--- config.mk ---
export PLATFORM = asap7
export DESIGN_NAME = l2_line_responder_flat
export DESIGN_NICKNAME = d
export VERILOG_FILES = /design/src/rtl/l2_if_pkg.sv /design/src/rtl/l2_line_responder_if.sv /design/src/rtl/l2_beat_assembler.sv /design/src/rtl/l2_line_responder.sv /design/src/flat_wrapper.sv
export SDC_FILE = /design/constraint.sdc
export NUM_CORES = 2
export LEC_CHECK = 0
export ABC_AREA = 0
export BUFFER_PORTS_ARGS = -buffer_cell BUFx4_ASAP7_75t_R
export CAP_MARGIN = 10
export CORE_MARGIN = 2
export CORE_UTILIZATION = 40
export CORNER = BC
export CTS_BUF_LIST = BUFx8_ASAP7_75t_R
export DETAILED_ROUTE_END_ITERATION = 12
export PLACE_DENSITY = 0.59
export SYNTH_ARGS = -nofsm -noshare
export SYNTH_HDL_FRONTEND = slang
export SYNTH_SLANG_ARGS = --single-unit
--- constraint.sdc ---
# times in ps, capacitances in fF
create_clock -name clk -period 370 [get_ports clk]
set_input_delay 37 -clock clk [delete_from_list [all_inputs] [get_ports clk]]
set_output_delay 37 -clock clk [all_outputs]
set_load 3 [all_outputs]
--- src/rtl/l2_if_pkg.sv ---
// Shared constants and state encoding for the line-granular L1 <-> L2 request protocol.
// Imported by the L2 responder and by the L1 data cache controller.
package l2_if_pkg;
  localparam int WORD_BYTES  = 4;
  localparam int OFFSET_BITS = 6;
  localparam int BEATS       = (1 << OFFSET_BITS) / WORD_BYTES;

  typedef enum logic [1:0] {IDLE, WR, RD, RESP} l2_state_e;
endpackage

--- src/rtl/l2_line_responder_if.sv ---
// L1-facing line request port plus the word-wide memory beat bus of the L2 responder.
// master = L1 controller / memory side, slave = the responder.
interface l2_line_responder_if #(
  parameter int DATA_LENGTH = 32,
  parameter int LINE_SIZE   = 64
);
  logic                     l2_req;
  logic                     l2_we;
  logic [31:0]              l2_addr;
  logic [LINE_SIZE*8-1:0]   l2_write_data;
  logic [LINE_SIZE*8-1:0]   l2_read_data;
  logic                     l2_data_valid;
  logic                     l2_ready;
  logic                     mem_req;
  logic                     mem_we;
  logic [31:0]              mem_addr;
  logic [DATA_LENGTH-1:0]   mem_wdata;
  logic                     mem_gnt;
  logic [DATA_LENGTH-1:0]   mem_rdata;
  logic                     mem_rvalid;

  modport master (
    output l2_req, l2_we, l2_addr, l2_write_data, mem_gnt, mem_rdata, mem_rvalid,
    input  l2_read_data, l2_data_valid, l2_ready, mem_req, mem_we, mem_addr, mem_wdata
  );

  modport slave (
    input  l2_req, l2_we, l2_addr, l2_write_data, mem_gnt, mem_rdata, mem_rvalid,
    output l2_read_data, l2_data_valid, l2_ready, mem_req, mem_we, mem_addr, mem_wdata
  );
endinterface

--- src/rtl/l2_beat_assembler.sv ---
// Line buffer: whole-line load for writebacks, indexed word write for refills, indexed word select.
// line_d_o/sel_o expose the post-update value so the caller can register it in the same cycle.
module l2_beat_assembler #(
  parameter int  DATA_LENGTH = 32,
  parameter int  LINE_SIZE   = 64,
  localparam int IW          = $clog2(LINE_SIZE * 8 / DATA_LENGTH)
) (
  input  logic                   clk,
  input  logic                   load_i,
  input  logic [LINE_SIZE*8-1:0] line_i,
  input  logic                   wr_i,
  input  logic [IW-1:0]          wr_idx_i,
  input  logic [DATA_LENGTH-1:0] wdata_i,
  input  logic [IW-1:0]          sel_idx_i,
  output logic [LINE_SIZE*8-1:0] line_d_o,
  output logic [DATA_LENGTH-1:0] sel_o
);
  logic [LINE_SIZE*8-1:0] line_q, line_d;

  always_comb begin
    line_d = line_q;
    if (load_i) begin
      line_d = line_i;
    end else if (wr_i) begin
      line_d[int'(wr_idx_i) * DATA_LENGTH +: DATA_LENGTH] = wdata_i;
    end
  end

  assign line_d_o = line_d;
  assign sel_o    = line_d[int'(sel_idx_i) * DATA_LENGTH +: DATA_LENGTH];

  always_ff @(posedge clk) begin
    line_q <= line_d;
  end
endmodule

--- src/rtl/l2_line_responder.sv ---
// L2-side responder: one line request at a time, serialized into granted word beats; reads
// reassembled in order. Completion is a single l2_data_valid pulse, BEATS+1 cycles at best.
module l2_line_responder
  import l2_if_pkg::*;
#(
  parameter int DATA_LENGTH     = WORD_BYTES * 8,
  parameter int LINE_SIZE       = BEATS * WORD_BYTES,
  parameter int MAX_OUTSTANDING = 4
) (
  input logic               clk,
  input logic               rst,
  l2_line_responder_if.slave bus
);
  localparam int NB   = LINE_SIZE * 8 / DATA_LENGTH;
  localparam int OFFS = $clog2(LINE_SIZE);
  localparam int IW   = $clog2(NB);
  localparam int CW   = IW + 1;
  localparam int WBB  = $clog2(DATA_LENGTH / 8);

  l2_state_e              state_q;
  logic [CW-1:0]          issue_q, rx_q, issue_d, rx_d;
  logic [31-OFFS:0]       base_q;
  logic                   l2_ready_q, l2_data_valid_q, mem_req_q, mem_we_q;
  logic [31:0]            mem_addr_q, addr_next;
  logic [DATA_LENGTH-1:0] mem_wdata_q, sel_word;
  logic [LINE_SIZE*8-1:0] rdata_q, line_d;
  logic                   accept, fire, rx_ok, rd_req_d;

  assign accept = (state_q == IDLE) && bus.l2_req;
  assign fire   = mem_req_q && bus.mem_gnt;
  // A return in the grant cycle is legal even though rx has caught up with issue.
  assign rx_ok  = (state_q == RD) && bus.mem_rvalid && ((rx_q != issue_q) || fire);

  always_comb begin
    issue_d   = issue_q + CW'(fire);
    rx_d      = rx_q + CW'(rx_ok);
    rd_req_d  = (issue_d < CW'(NB)) && ((issue_d - rx_d) < CW'(MAX_OUTSTANDING));
    addr_next = {base_q, issue_d[IW-1:0], {WBB{1'b0}}};
  end

  l2_beat_assembler #(
    .DATA_LENGTH (DATA_LENGTH),
    .LINE_SIZE   (LINE_SIZE)
  ) u_asm (
    .clk       (clk),
    .load_i    (accept && bus.l2_we),
    .line_i    (bus.l2_write_data),
    .wr_i      (rx_ok),
    .wr_idx_i  (rx_q[IW-1:0]),
    .wdata_i   (bus.mem_rdata),
    .sel_idx_i (issue_d[IW-1:0]),
    .line_d_o  (line_d),
    .sel_o     (sel_word)
  );

  always_ff @(posedge clk) begin
    if (rst) begin
      state_q         <= IDLE;
      l2_ready_q      <= 1'b1;
      l2_data_valid_q <= 1'b0;
      rdata_q         <= '0;
      mem_req_q       <= 1'b0;
      mem_we_q        <= 1'b0;
      mem_addr_q      <= '0;
      mem_wdata_q     <= '0;
      issue_q         <= '0;
      rx_q            <= '0;
      base_q          <= '0;
    end else begin
      issue_q         <= issue_d;
      rx_q            <= rx_d;
      l2_data_valid_q <= 1'b0;
      unique case (state_q)
        IDLE: if (accept) begin
          base_q      <= bus.l2_addr[31:OFFS];
          l2_ready_q  <= 1'b0;
          mem_req_q   <= 1'b1;
          mem_we_q    <= bus.l2_we;
          mem_addr_q  <= {bus.l2_addr[31:OFFS], {OFFS{1'b0}}};
          mem_wdata_q <= sel_word;
          state_q     <= bus.l2_we ? WR : RD;
        end
        WR: if (fire) begin
          if (issue_q == CW'(NB - 1)) begin
            mem_req_q       <= 1'b0;
            l2_data_valid_q <= 1'b1;
            state_q         <= RESP;
          end else begin
            mem_addr_q  <= addr_next;
            mem_wdata_q <= sel_word;
          end
        end
        RD: begin
          if (rx_d == CW'(NB)) begin
            mem_req_q       <= 1'b0;
            l2_data_valid_q <= 1'b1;
            rdata_q         <= line_d;
            state_q         <= RESP;
          end else begin
            mem_req_q <= rd_req_d;
            if (rd_req_d) mem_addr_q <= addr_next;
          end
        end
        RESP: begin
          l2_ready_q <= 1'b1;
          issue_q    <= '0;
          rx_q       <= '0;
          state_q    <= IDLE;
        end
        default: state_q <= IDLE;
      endcase
    end
  end

  assign bus.l2_ready      = l2_ready_q;
  assign bus.l2_data_valid = l2_data_valid_q;
  assign bus.l2_read_data  = rdata_q;
  assign bus.mem_req       = mem_req_q;
  assign bus.mem_we        = mem_we_q;
  assign bus.mem_addr      = mem_addr_q;
  assign bus.mem_wdata     = mem_wdata_q;
endmodule

--- src/flat_wrapper.sv ---
// flat-port wrapper written by rule: the top's interface ports become plain ports
module l2_line_responder_flat import l2_if_pkg::*;
#(
  parameter int DATA_LENGTH     = WORD_BYTES * 8,
  parameter int LINE_SIZE       = BEATS * WORD_BYTES,
  parameter int MAX_OUTSTANDING = 4
)
  (clk, rst, bus_l2_req, bus_l2_we, bus_l2_addr, bus_l2_write_data, bus_mem_gnt, bus_mem_rdata, bus_mem_rvalid, bus_l2_read_data, bus_l2_data_valid, bus_l2_ready, bus_mem_req, bus_mem_we, bus_mem_addr, bus_mem_wdata);
  l2_line_responder_if #(.DATA_LENGTH(DATA_LENGTH), .LINE_SIZE(LINE_SIZE)) bus_i ();
  input logic clk;
  input logic rst;
  input wire logic [$bits(bus_i.l2_req)-1:0] bus_l2_req;
  input wire logic [$bits(bus_i.l2_we)-1:0] bus_l2_we;
  input wire logic [$bits(bus_i.l2_addr)-1:0] bus_l2_addr;
  input wire logic [$bits(bus_i.l2_write_data)-1:0] bus_l2_write_data;
  input wire logic [$bits(bus_i.mem_gnt)-1:0] bus_mem_gnt;
  input wire logic [$bits(bus_i.mem_rdata)-1:0] bus_mem_rdata;
  input wire logic [$bits(bus_i.mem_rvalid)-1:0] bus_mem_rvalid;
  output wire logic [$bits(bus_i.l2_read_data)-1:0] bus_l2_read_data;
  output wire logic [$bits(bus_i.l2_data_valid)-1:0] bus_l2_data_valid;
  output wire logic [$bits(bus_i.l2_ready)-1:0] bus_l2_ready;
  output wire logic [$bits(bus_i.mem_req)-1:0] bus_mem_req;
  output wire logic [$bits(bus_i.mem_we)-1:0] bus_mem_we;
  output wire logic [$bits(bus_i.mem_addr)-1:0] bus_mem_addr;
  output wire logic [$bits(bus_i.mem_wdata)-1:0] bus_mem_wdata;
  assign bus_i.l2_req = bus_l2_req;
  assign bus_i.l2_we = bus_l2_we;
  assign bus_i.l2_addr = bus_l2_addr;
  assign bus_i.l2_write_data = bus_l2_write_data;
  assign bus_i.mem_gnt = bus_mem_gnt;
  assign bus_i.mem_rdata = bus_mem_rdata;
  assign bus_i.mem_rvalid = bus_mem_rvalid;
  assign bus_l2_read_data = bus_i.l2_read_data;
  assign bus_l2_data_valid = bus_i.l2_data_valid;
  assign bus_l2_ready = bus_i.l2_ready;
  assign bus_mem_req = bus_i.mem_req;
  assign bus_mem_we = bus_i.mem_we;
  assign bus_mem_addr = bus_i.mem_addr;
  assign bus_mem_wdata = bus_i.mem_wdata;
  l2_line_responder #(.DATA_LENGTH(DATA_LENGTH), .LINE_SIZE(LINE_SIZE), .MAX_OUTSTANDING(MAX_OUTSTANDING)) u_core (.clk(clk), .rst(rst), .bus(bus_i));
endmodule
==> flow_summary.json <==
{
  "drt-initial-drc-count": 2305,
  "ys_types": 47,
  "worst-path-buf-inv": 3,
  "vias_per_cell": 8.518,
  "cts_buffer_depth": 3,
  "synth_warnings": 1,
  "setup_viol": 45,
  "period_minus_slack_ps": 382.6,
  "violations": "negative setup slack",
  "clock_sinks": 1128,
  "synth-compound-area-share_pct": 29.47,
  "p_leak_nw": 753.4,
  "num_antenna_cells": 0,
  "setup-tns-final_ps": -270.0,
  "tightest_slew_ps": 193.6,
  "htreeDepth": 4,
  "cp_cell_sequence": "BUFx5 > NOR2x1 > AND4x1 > AND2x4 > NAND2x2 > BUFx3 > OA21x2 > OR3x4 > BUFx24 > OR2x2 > OA211x2",
  "drc": 0,
  "areaGrowthSynthToFinish_pct": 33.63,
  "cts_tree": "done",
  "hold_class": "input port to register",
  "synth_comb_area_leader": "compound AO/OA/AOI/OAI gates",
  "finalClockSkew_ps": 10.16,
  "critPathTopFamily": "simple AND/OR/NAND/NOR gates",
  "root_buffer": "BUFx8",
  "hold_viol": 0,
  "rows": 166,
  "fin_crit_sh_pct": 103.4,
  "syn_inst": 6364,
  "synthSimpleGateAreaFrac_pct": 18.57,
  "total_power_w": 0.01355,
  "critPathMaxFanout": 71,
  "synth_area_um2": 811.3,
  "port_buffers": 1153,
  "drv_cap": 0,
  "synth_ff_type": "DFFHQNx1",
  "fp.coreArea_um2": 2016,
  "grt_max_degree": 98,
  "fmax_mhz": 2614,
  "postRouteAntennaNets": 0,
  "pin_count": 1162,
  "setup_ws_ps": -12.57,
  "slowest_stage": "OR3x4",
  "synth-adder-area-share_pct": 0,
  "power_density_nw_per_um2": 12500,
  "start_kind": "register",
  "slowest_delay_ps": 43,
  "insertion_delay_ps": 93,
  "outcome": "finished, violations left",
  "die_w_um": 49.04,
  "drive_gt1_share_pct": 58.24,
  "grt.total_usage_pct": 19.35,
  "worst_setup_hold_path_clk_slew_ps": 11,
  "final_nets": 9521,
  "slew_headroom_pct": 39.49,
  "slew_viol_final": 0,
  "n_fill_cell": 10760,
  "synthArstFlopShare_pct": 0,
  "num_vias": 80570,
  "gr-total-overflow": 0,
  "yosysSeqAreaShare_pct": 40.54,
  "synth_seq_cells": 1128,
  "dieArea_um2": 2405,
  "gp_congestion": 0.6752,
  "wire_per_inst_um": 4.315,
  "grt_pass1_wl_um": 53220,
  "first_pass_iters": 6,
  "arrival_ps": 466,
  "worstPathRequired_ps": 453,
  "crit_type": "register to register",
  "final_cell_mix": "BUFx2 (1599), BUFx4 (1153), DFFHQNx1 (1127)",
  "initial_core_util_pct": 40.24,
  "avgSynthCellArea_um2": 0.1275,
  "drt-total-wl_um": 40810,
  "dpl.hpwl_um": 31440,
  "peakVddDrop_uv": 4694,
  "final_common_cell": "BUFx2",
  "grt_pass1_vias": 66730,
  "die_height_um": 49.04,
  "cts_made_buffers": 142,
  "synth_xor_area_share_pct": 0.2767,
  "endpoint_kind": "register"
}
## tightest hold or removal path: cells and delay by family
kind,cells,cell delay [ps]
compound gates,1,26
buf+inv,4,42
## final cells by class
class                           count  area [um2]  area share, %
Tap cell                          416       12.13          1.119
Timing Repair Buffer             3138       276.5          25.51
Multi-Input combinational cell   3669       392.5          36.20
Tie cell                            2     0.08748       0.008069
Sequential cell                  1128       328.9          30.34
Clock inverter                     68       5.118         0.4720
Clock buffer                      179       31.32          2.889
Inverter                          858       37.57          3.466
## timing repair
action | 4_1_cts | 5_1_grt
hold buffers | 1572 | 27
gates resized for setup | 0 | 11
endpoints found under the hold margin | 683 | 25
setup endpoints to repair | 0 | 104
setup buffers | 0 | 10
## cell families (layout without fill, tap and decap cells)
kind of cell | count (synthesis) | after routing
AOI/OAI and AO/OA | 1968 | 1968
and+or+nand+nor | 1687 | 1687
buffers and inverters | 1566 | 4243
DFF | 1128 | 1128
xor gates and xnor gates | 14 | 14
other | 1 | 2
## synthesized netlist by cell type (5+ instances only)
cell type     n  share of area (%)
AND2x2      175                1.9
AND3x1      224                2.4
AND4x1       98                1.2
AO21x1      288                3.1
AO21x2       12               0.15
AO221x1     179                3.2
AO22x1       25               0.40
AO31x2        6               0.17
AO32x1       20               0.29
AOI211x1     16               0.35
AOI21x1     115                1.7
AOI221x1    107                2.7
AOI22x1       8               0.14
BUFx2       656                5.9
BUFx3        40               0.43
BUFx4f        7               0.10
BUFx6f        5              0.090
DFFHQNx1   1128                 41
INVx1       857                4.6
NAND2x1     262                2.8
NAND2x2       6               0.11
NOR2x1      144                1.6
OA211x2     819                 12
OA21x2      251                3.2
OA221x2      13               0.37
OA22x2       50               0.90
OA31x2       10               0.27
OAI21x1      29               0.42
OAI22x1      11               0.20
OR2x2       545                5.9
OR3x1       194                2.1
OR4x1        20               0.25
OR5x1         5              0.072
XNOR2x2       8               0.16
XOR2x2        6               0.12
## per-layer routing
layer  routed length, um  vias up  track usage (%)
M7                     0        -                0
M6                    76        4           0.1750
M5                  2862       61            8.243
M4                  7608     1511            12.66
M3                 17650     8449            35.50
M2                 12610    43510            39.22
M1                     -    27030                -
## flip-flops by register name (all words and copies together), names as in the netlist
name	cells
u_core.bus.l2_read_data	512
u_core.u_asm.line_q	512
u_core.bus.mem_wdata	32
u_core.bus.mem_addr	30
u_core.base_q	26
u_core.issue_q	5
u_core.rx_q	5
u_core.state_q	2
u_core.bus.l2_data_valid	1
u_core.bus.l2_ready	1
u_core.bus.mem_req	1
u_core.bus.mem_we	1
## through the flow
step | hold slack [ps] | setup WS, ps | utilization [%] | std cells | cell area (um2)
floorplan | 39.08 | 29.44 | - | 6365 | 811.4
global placement | 40.87 | 8.615 | 46.12 | 7602 | 929.8
detailed placement | 40.90 | 8.538 | 46.12 | 7602 | 929.8
CTS | -19.51 | 4.556 | 53.61 | 9421 | 1081
global route | 0.9661 | -7.591 | 53.77 | 9458 | 1084
finish | 6.091 | -12.57 | 53.77 | 9458 | 1084
## worst paths after layout
| kind | start | end | slack [ps] | depth (start not counted) |
|---|---|---|---|---|
| max | u_core.rx_q[2] | u_core.bus.l2_read_data[509] | -13 | 11 |
| max reg2reg | u_core.rx_q[2] | u_core.bus.l2_read_data[509] | -13 | 11 |
| min reg2reg | u_core.bus.l2_read_data[350] | u_core.bus.l2_read_data[350] | 41 | 1 |
| min | bus_l2_write_data[249] | u_core.u_asm.line_q[249] | 6 | 5 |
## where the power goes
part	switching [W]	total [W]	internal, W
logic	0.00190	0.00386	0.00196
registers	0.000185	0.00558	0.00540
clock network	0.00187	0.00411	0.00224
total	0.00396	0.0136	0.00959
Note: power is estimated with default switching activity, not from simulation.
